===== config.mk =====
export PLATFORM = asap7
export DESIGN_NAME = pwm_gen_multi
export DESIGN_NICKNAME = d
export VERILOG_FILES = /design/src/rtl/pwm_gen_pkg.sv /design/src/rtl/pwm_gen_multi_chan.sv /design/src/rtl/pwm_gen_multi.sv
export SDC_FILE = /design/constraint.sdc
export NUM_CORES = 1
export LEC_CHECK = 0
export BUFFER_PORTS_ARGS = -buffer_cell BUFx2_ASAP7_75t_R
export CAP_MARGIN = 10
export CORE_MARGIN = 1.2
export CORE_UTILIZATION = 42
export CORNER = BC
export DETAILED_ROUTE_END_ITERATION = 8
export PLACE_DENSITY_LB_ADDON = 0.25
export RECOVER_POWER = 100
export SETUP_SLACK_MARGIN = 40.0
export SYNTH_ARGS = -nofsm -noshare
export SYNTH_HDL_FRONTEND = slang
export SYNTH_SLANG_ARGS = --single-unit

===== constraint.sdc =====
# times in ps, capacitances in fF
create_clock -name clk -period 600 [get_ports clk]
set_input_delay 120 -clock clk [delete_from_list [all_inputs] [get_ports clk]]
set_output_delay 120 -clock clk [all_outputs]
set_load 2 [all_outputs]

===== src/rtl/pwm_gen_pkg.sv =====
// Shared types for the multi-channel waveform generator.
// Contents: channel state enum, run-mode encodings, per-channel configuration struct.
// Field widths here set the duration and burst widths used by every channel.
package pwm_gen_pkg;

    // Duration (high/low) and burst-count field widths carried in cfg_t.
    localparam int PWM_WIDTH   = 8;
    localparam int PWM_BURST_W = 8;

    // Run modes; encoding 3 is reserved and behaves as continuous.
    localparam logic [1:0] MODE_CONT    = 2'd0;
    localparam logic [1:0] MODE_ONESHOT = 2'd1;
    localparam logic [1:0] MODE_BURST   = 2'd2;

    typedef enum logic [1:0] {
        ST_IDLE = 2'd0,
        ST_HIGH = 2'd1,
        ST_LOW  = 2'd2
    } state_t;

    typedef struct packed {
        logic [PWM_WIDTH-1:0]   high;   // high-phase duration, ticks
        logic [PWM_WIDTH-1:0]   low;    // low-phase duration, ticks
        logic [1:0]             mode;   // MODE_* encoding
        logic [PWM_BURST_W-1:0] count;  // periods per burst
        logic                   pol;    // 1 inverts output and idle level
    } cfg_t;

endpackage


===== src/rtl/pwm_gen_multi_chan.sv =====
// One waveform channel: shadow/active config, IDLE/HIGH/LOW FSM, phase and period counters.
// Ports: clk/reset, i_tick enable, i_we + i_cfg shadow write, i_start/i_stop, o_wave/o_busy/o_done.
// Outputs are registered; start->wave/busy is one clock. Config is latched into the active set at each HIGH entry.
module pwm_chan
    import pwm_gen_pkg::*;
(
    input  logic clk,
    input  logic reset,
    input  logic i_tick,
    input  logic i_we,
    input  cfg_t i_cfg,
    input  logic i_start,
    input  logic i_stop,
    output logic o_wave,
    output logic o_busy,
    output logic o_done
);

    cfg_t                   r_shadow;
    cfg_t                   r_act;
    state_t                 r_state;
    logic [PWM_WIDTH-1:0]   r_cnt;
    logic [PWM_BURST_W-1:0] r_pcnt;
    logic                   r_wave;
    logic                   r_done;

    cfg_t                   w_eff;
    cfg_t                   w_act_nxt;
    state_t                 w_state_nxt;
    logic [PWM_WIDTH-1:0]   w_cnt_nxt;
    logic [PWM_BURST_W-1:0] w_pcnt_nxt;
    logic                   w_done_nxt;
    state_t                 w_ent_state;
    logic [PWM_WIDTH-1:0]   w_ent_cnt;
    logic                   w_start_ok;
    logic                   w_period_end;
    logic                   w_unused_act;

    // A write in the same cycle as a start or period boundary is used directly,
    // so the new values take effect without waiting a cycle for the shadow.
    assign w_eff = i_we ? i_cfg : r_shadow;

    // Where a new period begins: zero high skips straight to LOW, zero high
    // and low together leaves nothing to run.
    always_comb begin
        w_ent_state = ST_IDLE;
        w_ent_cnt   = '0;
        if (w_eff.high != '0) begin
            w_ent_state = ST_HIGH;
            w_ent_cnt   = w_eff.high - 1'b1;
        end else if (w_eff.low != '0) begin
            w_ent_state = ST_LOW;
            w_ent_cnt   = w_eff.low - 1'b1;
        end
    end

    assign w_start_ok = (w_ent_state != ST_IDLE) &&
                        !((w_eff.mode == MODE_BURST) && (w_eff.count == '0));

    // End of a period: tick at counter zero in LOW, or in HIGH when low=0.
    assign w_period_end = i_tick && (r_cnt == '0) &&
                          ((r_state == ST_LOW) ||
                           ((r_state == ST_HIGH) && (r_act.low == '0)));

    always_comb begin
        w_state_nxt = r_state;
        w_cnt_nxt   = r_cnt;
        w_pcnt_nxt  = r_pcnt;
        w_act_nxt   = r_act;
        w_done_nxt  = 1'b0;

        case (r_state)
            ST_IDLE: begin
                if (i_start && w_start_ok) begin
                    w_state_nxt = w_ent_state;
                    w_cnt_nxt   = w_ent_cnt;
                    w_pcnt_nxt  = w_eff.count;
                    w_act_nxt   = w_eff;
                end
            end
            ST_HIGH, ST_LOW: begin
                if (w_period_end) begin
                    if (r_act.mode == MODE_ONESHOT ||
                        (r_act.mode == MODE_BURST && r_pcnt <= PWM_BURST_W'(1))) begin
                        w_state_nxt = ST_IDLE;
                        w_cnt_nxt   = '0;
                        w_done_nxt  = 1'b1;
                    end else begin
                        if (r_act.mode == MODE_BURST) begin
                            w_pcnt_nxt = r_pcnt - 1'b1;
                        end
                        // Reprogrammed to 0/0 while running: nothing left to
                        // generate, so the channel falls idle without done.
                        w_state_nxt = w_ent_state;
                        w_cnt_nxt   = w_ent_cnt;
                        w_act_nxt   = w_eff;
                    end
                end else if (i_tick) begin
                    if (r_cnt != '0) begin
                        w_cnt_nxt = r_cnt - 1'b1;
                    end else begin
                        // HIGH finished with a non-zero LOW phase to follow.
                        w_state_nxt = ST_LOW;
                        w_cnt_nxt   = r_act.low - 1'b1;
                    end
                end
            end
            default: begin
                w_state_nxt = ST_IDLE;
                w_cnt_nxt   = '0;
            end
        endcase

        // Abort overrides everything, including a coincident start or completion.
        if (i_stop) begin
            w_state_nxt = ST_IDLE;
            w_cnt_nxt   = '0;
            w_done_nxt  = 1'b0;
        end
    end

    always_ff @(posedge clk) begin
        if (reset) begin
            r_state  <= ST_IDLE;
            r_cnt    <= '0;
            r_pcnt   <= '0;
            r_shadow <= '0;
            r_act    <= '0;
            r_wave   <= 1'b0;
            r_done   <= 1'b0;
        end else begin
            r_state <= w_state_nxt;
            r_cnt   <= w_cnt_nxt;
            r_pcnt  <= w_pcnt_nxt;
            r_act   <= w_act_nxt;
            r_done  <= w_done_nxt;
            if (i_we) begin
                r_shadow <= i_cfg;
            end
            // Polarity tracks the shadow register at all times, even in IDLE.
            r_wave <= (w_state_nxt == ST_HIGH) ^ w_eff.pol;
        end
    end

    // Active high/count/pol are latched with the rest of the set but only
    // low and mode are consulted mid-period.
    assign w_unused_act = ^{r_act.high, r_act.count, r_act.pol};

    assign o_wave = r_wave;
    assign o_busy = (r_state != ST_IDLE);
    assign o_done = r_done;

endmodule


===== src/rtl/pwm_gen_multi.sv =====
// Multi-channel programmable rectangular-wave generator (CHANNELS x pwm_chan).
// Ports: clk/reset, tick, cfg_we/cfg_ch + cfg fields, start/stop vectors; wave/busy/done per channel.
// One clock from start to wave/busy; top only decodes cfg_ch and fans the config bus out.
module pwm_gen_multi
    import pwm_gen_pkg::*;
#(
    parameter int CHANNELS = 4,
    // WIDTH and BURST_W size the ports and must equal PWM_WIDTH / PWM_BURST_W.
    parameter int WIDTH    = PWM_WIDTH,
    parameter int BURST_W  = PWM_BURST_W,
    parameter int CH_W     = (CHANNELS > 1) ? $clog2(CHANNELS) : 1
)(
    input  logic                clk,
    input  logic                reset,
    input  logic                tick,
    input  logic                cfg_we,
    input  logic [CH_W-1:0]     cfg_ch,
    input  logic [WIDTH-1:0]    cfg_high,
    input  logic [WIDTH-1:0]    cfg_low,
    input  logic [1:0]          cfg_mode,
    input  logic [BURST_W-1:0]  cfg_count,
    input  logic                cfg_pol,
    input  logic [CHANNELS-1:0] start,
    input  logic [CHANNELS-1:0] stop,
    output logic [CHANNELS-1:0] wave,
    output logic [CHANNELS-1:0] busy,
    output logic [CHANNELS-1:0] done
);

    cfg_t w_cfg;

    assign w_cfg = '{high: cfg_high, low: cfg_low, mode: cfg_mode,
                     count: cfg_count, pol: cfg_pol};

    for (genvar gi = 0; gi < CHANNELS; gi++) begin : g_chan
        logic w_we;

        assign w_we = cfg_we && (cfg_ch == CH_W'(gi));

        pwm_chan u_chan (
            .clk     (clk),
            .reset   (reset),
            .i_tick  (tick),
            .i_we    (w_we),
            .i_cfg   (w_cfg),
            .i_start (start[gi]),
            .i_stop  (stop[gi]),
            .o_wave  (wave[gi]),
            .o_busy  (busy[gi]),
            .o_done  (done[gi])
        );
    end

endmodule


==> flow_summary_export.csv, run 1 <==
group,metric,value,unit
synthesis,synth_area_leaders,"DFFHQNx1 (31%), AO21x1 (7.1%), OA211x2 (5.8%)",
route,route.m3.wl,2340,µm
worst_setup_path,cp.depth,9,
min_path,hold-path-cell-count,2,
clock_network,worstSkewPairLatency,66,ps
clock_network,clock-sinks,228,
global_routing,first_global_vias,13500,
sta,tns,0,ps
global_routing,grt-ovfl-total,0,
sta,final-max-slew-violation-count,0,
sta,holdWs,45.7,ps
synthesis,synth.distinct_cells,45,
synthesis,syn_nets,1756,
synthesis,synth.top_cell.area_share,0.313,
worst_setup_path,crit_path_max_fanout,36,
synthesis,yosysTopAreaCell,"DFFHQNx1",
route,wl_m2,2090,µm
layout,final_cells,1845,
clock_network,cts_buffers,15,
layout,drive_gt1_frac,0.284,
synthesis,async_flop_share,0,
sta,fin_crit,513,ps
power_and_ir_drop,p_leak,143,nW
sta,worst_pin_slew,308,ps
worst_setup_path,critPathMaxStageDelay,75,ps
floorplan,die-area,619,µm²
clock_network,cts_max_path_buffers,3,
worst_setup_path,crit_type,"in -> reg",
route,drt_pass1_iterations,4,
layout,design_area,218,µm²
route,vias,15900,
layout,fin_nets,1715,
clock_network,h-tree-depth,1,
sta,slew_headroom,0.0370,
sta,fin_crit_sh,0.855,
synthesis,yosysMostFrequentCell,"DFFHQNx1",
sta,rsz0062_at_grt,"no",
sta,finalHoldViolCount,0,
worst_setup_path,worstPathCellList,"BUFx2 -> INVx1 -> AND3x1 -> OAI21x1 -> OR4x1 -> OR4x1 -> AO21x1 -> NAND2x1 -> AO21x1",
floorplan,die_h,24.9,µm
synthesis,yosysWarnings,1,
floorplan,coreArea,496,µm²
worst_setup_path,r2r_end,"g_chan[0].u_chan.r_act[13]$_SDFFE_PP0P_",
route,routed_wl,4990,µm
worst_setup_path,crit_path_end,"g_chan[0].u_chan.r_act[13]$_SDFFE_PP0P_",
clock_network,cts_resized,0,
floorplan,start_util,0.428,
worst_setup_path,arrival,568,ps
clock_network,cts_hold_buffers,0,
sta,setup_violations,0,
worst_setup_path,critPathSlowestCell,"INVx1",
power_and_ir_drop,p_total,0.00186,W
synthesis,ys_seq_elements,228,
sta,fmax,1950,MHz
worst_setup_path,critPathLaunch,"cfg_ch[0]",
synthesis,yosysSeqAreaShare,0.313,
layout,fillCellCount,2513,
clock_network,cts_setup_buffers,0,
worst_setup_path,cp-start-kind,"input pin",
global_routing,grt_first_pass_wirelength,7520,µm
worst_setup_path,end_kind,"register",
placement,dpl-instance-area,212,µm²
route,dr.first_iter.drc_count,294,
flow_run,maxCapViolations,0,
placement,dp_hpwl,3590,µm
synthesis,synth_ff_type,"DFFHQNx1",
placement,gp_congestion,0.585,
power_and_ir_drop,peakVddDrop,2600,µV
floorplan,io_pins,53,
worst_setup_path,path_buf_inv,2,
synthesis,ys_top_cells_by_count,"DFFHQNx1 (228), AO21x1 (173), NAND2x1 (134)",
placement,placed_cells,1821,
worst_setup_path,worst_ep_required_time,655,ps
worst_setup_path,ff2ff_path_depth,8,
route,route.detailed.drc,0,
global_routing,grt_max_degree,71,
synthesis,syn_avg_cell_area,0.124,µm²
synthesis,synth_area,212,µm²
route,wire_per_inst,2.70,µm
power_and_ir_drop,power_density,8570,nW/µm²
clock_network,cts_tree,"done",
sta,skew,5.80,ps
worst_setup_path,r2r_start,"g_chan[0].u_chan.r_shadow[20]$_SDFF_PP0_",
min_path,hold_path.class,"reg -> reg",
worst_setup_path,critical_path.top_delay_family,"simple AND/OR/NAND/NOR gates",
layout,syn2layout_area_growth,2.54,%
clock_network,clockRootBuffer,"BUFx8",
synthesis,syn_inst,1715,
clock_network,clk_pin_slew,13,ps
floorplan,die_x,24.9,µm
worst_setup_path,r2r_slack,272,ps
outcome,outcome,"finished clean",
layout,antenna_cells,0,
route,avgViaCountPerCell,8.60,
route,dr_wl_m4,441,µm
placement,io_buffer_count,52,
global_routing,grt_use_total,0.0940,
floorplan,num_rows,82,
route,final_antenna_net_count,0,
-- per-stage QoR --
stage	util	worst slack [ps]
3_3_place_gp	0.427	88.0
6_report	0.438	86.7
5_1_grt	0.438	75.2
4_1_cts	0.440	158
2_1_floorplan	-	214
3_5_place_dp	0.427	85.4
-- registers in the layout, indices dropped and copies added (netlist names) --
register and flops:
g_chan.u_chan.r_act 40, g_chan.u_chan.o_wave 4, g_chan.u_chan.r_cnt 32, g_chan.u_chan.o_done 4
g_chan.u_chan.r_pcnt 32, g_chan.u_chan.r_shadow 108, g_chan.u_chan.r_state 8
-- worst min-delay path: cells and delay by family, from the launching register on --
family	cells	cell delay, ps
AND/OR/NAND/NOR	2	21
flip-flops	1	36
-- cells by family (layout without fill, tap and decap cells) --
kind of cell / count (synthesis) / after routing / share of synthesized area
AOI/OAI and AO/OA: 537 / 537 / 0.281
xor gates and xnor gates: 68 / 68 / 0.0514
and+or+nand+nor: 649 / 649 / 0.284
DFF: 228 / 228 / 0.313
buffers and inverters: 233 / 199 / 0.0707
-- area by class of cell --
cell class	instances	area, µm²	share of cell area
Multi-Input combinational cell	1254	130	0.599
Sequential cell	228	66.5	0.306
Clock buffer	21	5.83	0.0268
Inverter	112	4.91	0.0226
Tap cell	164	4.78	0.0220
Timing Repair Buffer	63	4.62	0.0212
Clock inverter	3	0.569	0.00261
-- metal layers --
| layer | GRT usage | vias up | share of wire |
|---|---|---|---|
| M5 | 0.0184 | 0 | 0.024 |
| M2 | 0.240 | 8863 | 0.42 |
| M3 | 0.182 | 893 | 0.47 |
| M1 | - | 6020 | - |
| M7 | 0 | - | 0 |
| M6 | 0 | 0 | 0 |
| M4 | 0.0179 | 84 | 0.088 |
-- layout by cell type (no fill, tap or decap), types with 8 or more instances in the layout --
cell / instances
AND4x1: 68
AOI21x1: 47
XOR2x2: 16
AND3x1: 86
BUFx2: 61
DFFHQNx1: 228
AO21x1: 174
OAI21x1: 53
OR4x1: 25
INVx1: 111
BUFx16f: 12
AND5x1: 13
NAND3x1: 11
OR2x2: 19
AOI211x1: 10
AND2x2: 121
NOR2x1: 121
OA21x2: 59
OA211x2: 105
OR3x1: 35
XNOR2x2: 52
NAND2x1: 137
OR5x1: 8
AO32x1: 47
-- worst min-delay path by stage --
stage / slack (ps) / from / to
2_1_floorplan: 43 / g_chan[1].u_chan.r_pcnt[0]$_SDFFE_PP0P_ / g_chan[1].u_chan.r_pcnt[0]$_SDFFE_PP0P_
4_1_cts: 46 / g_chan[1].u_chan.r_pcnt[0]$_SDFFE_PP0P_ / g_chan[1].u_chan.r_pcnt[0]$_SDFFE_PP0P_
3_5_place_dp: 45 / g_chan[1].u_chan.r_pcnt[0]$_SDFFE_PP0P_ / g_chan[1].u_chan.r_pcnt[0]$_SDFFE_PP0P_
5_1_grt: 47 / g_chan[1].u_chan.r_shadow[0]$_SDFF_PP0_ / g_chan[1].u_chan.r_shadow[0]$_SDFF_PP0_
3_3_place_gp: 45 / g_chan[1].u_chan.r_shadow[0]$_SDFF_PP0_ / g_chan[1].u_chan.r_shadow[0]$_SDFF_PP0_
6_report: 46 / g_chan[1].u_chan.r_shadow[0]$_SDFF_PP0_ / g_chan[1].u_chan.r_shadow[0]$_SDFF_PP0_
-- power by group --
part / switching (W) / internal [W]
clock network: 0.000221 / 0.000277
registers: 0.0000454 / 0.000641
logic: 0.000345 / 0.000334
total: 0.000612 / 0.00125
No activity file was read; power rests on OpenSTA's default activity.
==> run 2: changes to the inputs <==
==> constraint.sdc (replaced) <==
# times in ps, capacitances in fF
create_clock -name clk -period 530 [get_ports clk]
set_input_delay 106 -clock clk [delete_from_list [all_inputs] [get_ports clk]]
set_output_delay 106 -clock clk [all_outputs]
set_load 2 [all_outputs]
==> run 2 against run 1 <==
Net effect: the flow now finishes with violations (slew limit); design area shrank 0.37%; critical path depth grew 1; core utilization shrank 0.16 points; first-iteration DRC count grew 14%; count of clock-buffer cells in the layout grew 2; power grew 10%; global-route usage is essentially flat; setup slack lost 0.72 ps; cell count grew 0.16%; clock skew grew 0.74 ps; register-to-register slack lost 68 ps; sequential power grew 13%; critical path type unchanged; critical endpoint is now g_chan[3].u_chan.r_pcnt[2]$_SDFFE_PP0P_; highest routed layer unchanged.
==> flow_summary_export.csv, run 2 (synthesized netlist as in run 1, its figures left out) <==
group,metric,value,unit
power_and_ir_drop,pwr-share-clk,0.247,
route,drt_pass1_iterations,4,
floorplan,die-area,619,µm²
sta,tns,0,ps
min_path,hold_path.class,"reg -> reg",
clock_network,clock-sinks,228,
layout,mostFrequentLayoutCells,"DFFHQNx1 (228), AO21x1 (173), NAND2x1 (137), AND2x2 (121), NOR2x1 (121)",
route,avgViaCountPerCell,8.51,
route,route.detailed.drc,0,
route,dr.first_iter.drc_count,334,
clock_network,worstSkewPairLatency,66,ps
route,final_antenna_net_count,0,
layout,final_util,0.437,
layout,syn2layout_area_growth,2.17,%
global_routing,grt-ovfl-total,0,
clock_network,cts_setup_buffers,0,
sta,setup_violations,0,
clock_network,clockRootBuffer,"BUFx8",
power_and_ir_drop,p_leak,142,nW
sta,setup_ws,86.0,ps
sta,final-max-slew-violation-count,56,
clock_network,cts_hold_buffers,0,
placement,gp_congestion,0.578,
floorplan,num_rows,82,
layout,antenna_cells,0,
global_routing,first_global_vias,13500,
placement,dp_hpwl,3570,µm
sta,fin_crit_sh,0.838,
global_routing,grt_first_pass_wirelength,7470,µm
power_and_ir_drop,power_switching_share,0.330,
worst_setup_path,arrival,490,ps
layout,final_common_cell,"DFFHQNx1",
route,routed_wl,4960,µm
power_and_ir_drop,p_switching,0.000678,W
placement,dpl-instance-area,212,µm²
outcome,outcome,"finished, violations left",
sta,slew_headroom,-0.111,
floorplan,coreArea,496,µm²
power_and_ir_drop,power_density,9470,nW/µm²
power_and_ir_drop,peakVddDrop,3100,µV
floorplan,start_util,0.428,
floorplan,die_h,24.9,µm
floorplan,die_x,24.9,µm
worst_setup_path,crit_path_max_fanout,24,
clock_network,cts_tree,"done",
power_and_ir_drop,combPwrFrac,0.374,
sta,worst_pin_slew,355,ps
clock_network,h-tree-depth,1,
clock_network,clk_pin_slew,12,ps
flow_run,maxCapViolations,0,
placement,dp_slack,57.4,ps
sta,fin_crit,444,ps
power_and_ir_drop,p_seq_frac,0.379,
global_routing,grt_use_total,0.0935,
layout,largest_reg_flops,108,
layout,top_register,"g_chan.u_chan.r_shadow",
layout,design_area,217,µm²
worst_setup_path,crit_type,"in -> reg",
layout,multi_input_comb_area,130,µm²
worst_setup_path,worst_ep_required_time,576,ps
power_and_ir_drop,power.internal,0.00137,W
clock_network,cts_buffers,15,
layout,top_regs,"g_chan.u_chan.r_shadow (108), g_chan.u_chan.r_act (40)",
sta,fmax,2250,MHz
route,vias,15700,
layout,fillCellCount,2470,
sta,finalHoldViolCount,0,
placement,io_buffer_count,52,
worst_setup_path,cp-start-kind,"input pin",
power_and_ir_drop,p_total,0.00205,W
worst_setup_path,end_kind,"register",
clock_network,cts_max_path_buffers,3,
clock_network,cts_resized,0,
outcome,violations,"slew limit",
floorplan,io_pins,53,
worst_setup_path,r2r_slack,204,ps
layout,fin_nets,1718,
global_routing,grt_max_degree,68,
layout,regArea,66.5,µm²
sta,rsz0062_at_grt,"no",
sta,skew,6.55,ps
route,wire_per_inst,2.68,µm
layout,drive_gt1_frac,0.285,
run 2: cell count changes in the layout (fill, tap and decap cells not counted):
cell / before / now
AO21x1: 174 / 173
AND3x1: 86 / 87
INVx8: 1 / 0
BUFx2: 61 / 66
AO21x2: 0 / 1
CKINVDCx5p33: 1 / 0
BUFx24: 2 / 0
BUFx3: 2 / 3
INVx5: 1 / 0
AND3x2: 1 / 0
BUFx4f: 3 / 4
INVx3: 0 / 1
run 2: layout make-up:
type                            instances  share of cell area
Clock inverter                          1            0.000336
Inverter                              112              0.0227
Multi-Input combinational cell       1254               0.601
Timing Repair Buffer                   66              0.0224
Tap cell                              164              0.0221
Sequential cell                       228               0.307
Clock buffer                           23              0.0244
run 2: power groups by stage:
| stage | logic [W] | registers, W | clock network, W |
|---|---|---|---|
| finish | 0.000767 | 0.000778 | 0.000507 |
| global route | 0.000799 | 0.000781 | 0.000531 |
| CTS | 0.000766 | 0.000778 | 0.000513 |
| detailed placement | 0.000763 | 0.000798 | 0 |
| global placement | 0.000760 | 0.000798 | 0 |
| floorplan | 0.000707 | 0.000789 | 0 |
run 2: path summary, 6_finish.rpt:
kind | start | to | cells after the start
setup / recovery | cfg_ch[1] | g_chan[3].u_chan.r_pcnt[2]$_SDFFE_PP0P_ | 10
hold / removal | g_chan[1].u_chan.r_shadow[0]$_SDFF_PP0_ | g_chan[1].u_chan.r_shadow[0]$_SDFF_PP0_ | 2
setup reg to reg | g_chan[3].u_chan.r_cnt[0]$_SDFFE_PP0P_ | g_chan[3].u_chan.r_pcnt[3]$_SDFFE_PP0P_ | 8
hold reg to reg | g_chan[1].u_chan.r_shadow[0]$_SDFF_PP0_ | g_chan[1].u_chan.r_shadow[0]$_SDFF_PP0_ | 2
run 2: layer usage:
| metal | wire length, µm | vias up | part of all wire | GRT usage |
|---|---|---|---|---|
| M7 | 0 | - | 0 | 0 |
| M6 | 0 | 0 | 0 | 0 |
| M5 | 104 | 0 | 0.021 | 0.0156 |
| M4 | 400 | 76 | 0.081 | 0.0124 |
| M3 | 2320 | 843 | 0.47 | 0.181 |
| M2 | 2130 | 8779 | 0.43 | 0.245 |
| M1 | - | 6026 | - | - |
run 2: stage by stage:
| step | instances | hold WS (ps) |
|---|---|---|
| 4_1_cts | 1848 | 45.2 |
| 3_3_place_gp | 1824 | 44.6 |
| 3_5_place_dp | 1824 | 44.6 |
| 6_report | 1848 | 45.1 |
| 5_1_grt | 1848 | 48.2 |
| 2_1_floorplan | 1715 | 43.1 |
run 2: critical path, stage by stage:
cell and delay (ps):
BUFx2 28, BUFx2 43, AND3x1 81, NOR2x1 17, AO21x1 31, OR4x1 46
OA31x2 30, AND3x1 48, AO21x1 31, AOI21x1 9
==> run 3: changes to the inputs <==
==> constraint.sdc (replaced) <==
# times in ps, capacitances in fF
create_clock -name clk -period 450 [get_ports clk]
set_input_delay 90 -clock clk [delete_from_list [all_inputs] [get_ports clk]]
set_output_delay 90 -clock clk [all_outputs]
set_load 2 [all_outputs]
==> run 3 against run 2 <==
Net effect: the flow now finishes without violations; sequential power increased by 18%; clock power is 22% higher; core utilization is 0.26 points higher; register-to-register slack got worse by 80 ps; critical path depth is the same; via count increased by 1.1%; non-clock buffer count up 11; global-route usage about the same; combinational power increased by 18%; count of clock-buffer cells in the layout fell by 2; critical endpoint is now g_chan[1].u_chan.r_pcnt[0]$_SDFFE_PP0P_; largest cell class unchanged.
==> flow_summary_export.csv, run 3 (synthesized netlist as in run 1, its figures left out) <==
group,metric,value,unit
worst_setup_path,worst_ep_required_time,498,ps
floorplan,start_util,0.428,
worst_setup_path,crit_type,"in -> reg",
outcome,outcome,"finished clean",
placement,gp_congestion,0.579,
global_routing,grt-ovfl-total,0,
clock_network,cts_setup_buffers,0,
route,route.detailed.drc,0,
worst_setup_path,path_buf_inv,3,
layout,final_util,0.439,
floorplan,io_pins,53,
global_routing,grt_first_pass_wirelength,7510,µm
route,routed_wl,5000,µm
route,vias,15900,
clock_network,clock-sinks,228,
sta,skew,5.72,ps
worst_setup_path,arrival,448,ps
worst_setup_path,critical_path.top_delay_family,"buffers and inverters",
sta,final-max-slew-violation-count,0,
sta,fin_crit,400,ps
layout,drive_gt1_frac,0.290,
global_routing,grt_max_degree,66,
route,top_layer,"M5",
placement,dpl-instance-area,213,µm²
power_and_ir_drop,power_density,11200,nW/µm²
clock_network,cts_max_path_buffers,3,
power_and_ir_drop,p_leak,143,nW
power_and_ir_drop,p_total,0.00244,W
route,final_antenna_net_count,0,
sta,fin_crit_sh,0.889,
clock_network,cts_resized,0,
sta,fmax,2500,MHz
sta,worst_pin_slew,302,ps
layout,fillCellCount,2454,
sta,rsz0062_at_grt,"no",
clock_network,worstSkewPairLatency,64,ps
layout,top_regs,"g_chan.u_chan.r_shadow (108), g_chan.u_chan.r_act (40)",
sta,tns,0,ps
floorplan,coreArea,496,µm²
route,drt_pass1_iterations,4,
placement,io_buffer_count,52,
layout,top_register,"g_chan.u_chan.r_shadow",
clock_network,cts_hold_buffers,0,
layout,syn2layout_area_growth,2.77,%
floorplan,num_rows,82,
layout,largest_reg_flops,108,
layout,design_area,218,µm²
clock_network,cts_tree,"done",
floorplan,die_h,24.9,µm
clock_network,clockRootBuffer,"BUFx8",
global_routing,grt_use_total,0.0939,
layout,multi_input_comb_area,130,µm²
floorplan,die-area,619,µm²
route,wl_m2,2140,µm
min_path,hold_path.class,"reg -> reg",
clock_network,cts_buffers,15,
worst_setup_path,worstPathCellList,"BUFx2 -> INVx1 -> BUFx2 -> AND2x2 -> AO21x1 -> AND4x1 -> AO211x2 -> NAND2x1 -> OA211x2 -> AOI211x1",
worst_setup_path,critPathSlowestCell,"INVx1",
layout,antenna_cells,0,
clock_network,clk_pin_slew,14,ps
flow_run,maxCapViolations,0,
route,avgViaCountPerCell,8.55,
route,dr_wl_m4,418,µm
worst_setup_path,crit_path_max_fanout,16,
layout,regArea,66.5,µm²
floorplan,die_x,24.9,µm
layout,mostFrequentLayoutCells,"DFFHQNx1 (228), AO21x1 (173), NAND2x1 (136), AND2x2 (121), NOR2x1 (121)",
layout,final_common_cell,"DFFHQNx1",
sta,slew_headroom,0.0576,
global_routing,first_global_vias,13500,
sta,setup_violations,0,
worst_setup_path,path_common_cell,"BUFx2",
worst_setup_path,end_kind,"register",
sta,finalHoldViolCount,0,
route,route.m3.wl,2350,µm
route,wire_per_inst,2.69,µm
power_and_ir_drop,peakVddDrop,3130,µV
worst_setup_path,critPathMaxStageDelay,55,ps
clock_network,h-tree-depth,1,
worst_setup_path,cp-start-kind,"input pin",
layout,fin_nets,1729,
placement,dp_hpwl,3600,µm
route,dr.first_iter.drc_count,456,
-- run 3: cell count changes in the layout (fill, tap and decap cells not counted), moves of 2 or more --
cell	before	now
BUFx4f	4	1
BUFx2	66	70
BUFx3	3	8
BUFx6f	0	2
-- run 3: path summary, 6_finish.rpt --
kind,to,slack (ps),cells past startpoint,startpoint
worst min register to register,g_chan[1].u_chan.r_shadow[0]$_SDFF_PP0_,45,2,g_chan[1].u_chan.r_shadow[0]$_SDFF_PP0_
worst max-delay path,g_chan[1].u_chan.r_pcnt[0]$_SDFFE_PP0P_,50,10,cfg_ch[1]
worst max register to register,g_chan[3].u_chan.r_pcnt[1]$_SDFFE_PP0P_,124,8,g_chan[3].u_chan.r_cnt[0]$_SDFFE_PP0P_
worst min-delay path,g_chan[1].u_chan.r_shadow[0]$_SDFF_PP0_,45,2,g_chan[1].u_chan.r_shadow[0]$_SDFF_PP0_
-- run 3: power by group --
group | internal, W | switching, W
logic | 0.000446 | 0.000462
registers | 0.000855 | 0.0000606
clock network | 0.000334 | 0.000283
-- run 3: cell type report --
class,instances,area share
Sequential cell,228,0.305
Multi-Input combinational cell,1254,0.598
Clock inverter,2,0.000870
Tap cell,164,0.0219
Timing Repair Buffer,77,0.0270
Inverter,112,0.0225
Clock buffer,21,0.0247
-- run 3: worst min-delay path: stages (launching register included) --
cell	delay (ps)
DFFHQNx1	37
NAND2x1	8
AND3x1	13
-- run 3: metal layers --
layer / track usage / vias to the layer above
M1: - / 6047
M2: 0.246 / 8918
M3: 0.184 / 854
M4: 0.0121 / 72
M5: 0.0134 / 0
M6: 0 / 0
M7: 0 / -
-- run 3: per-stage QoR --
step           instances  hold slack, ps  setup slack, ps
5_1_grt             1858            44.4             46.1
6_report            1858            45.3             50.1
2_1_floorplan       1715            43.1             94.1
3_5_place_dp        1835            44.6             19.2
4_1_cts             1858            42.4             87.4
3_3_place_gp        1835            44.7             22.4
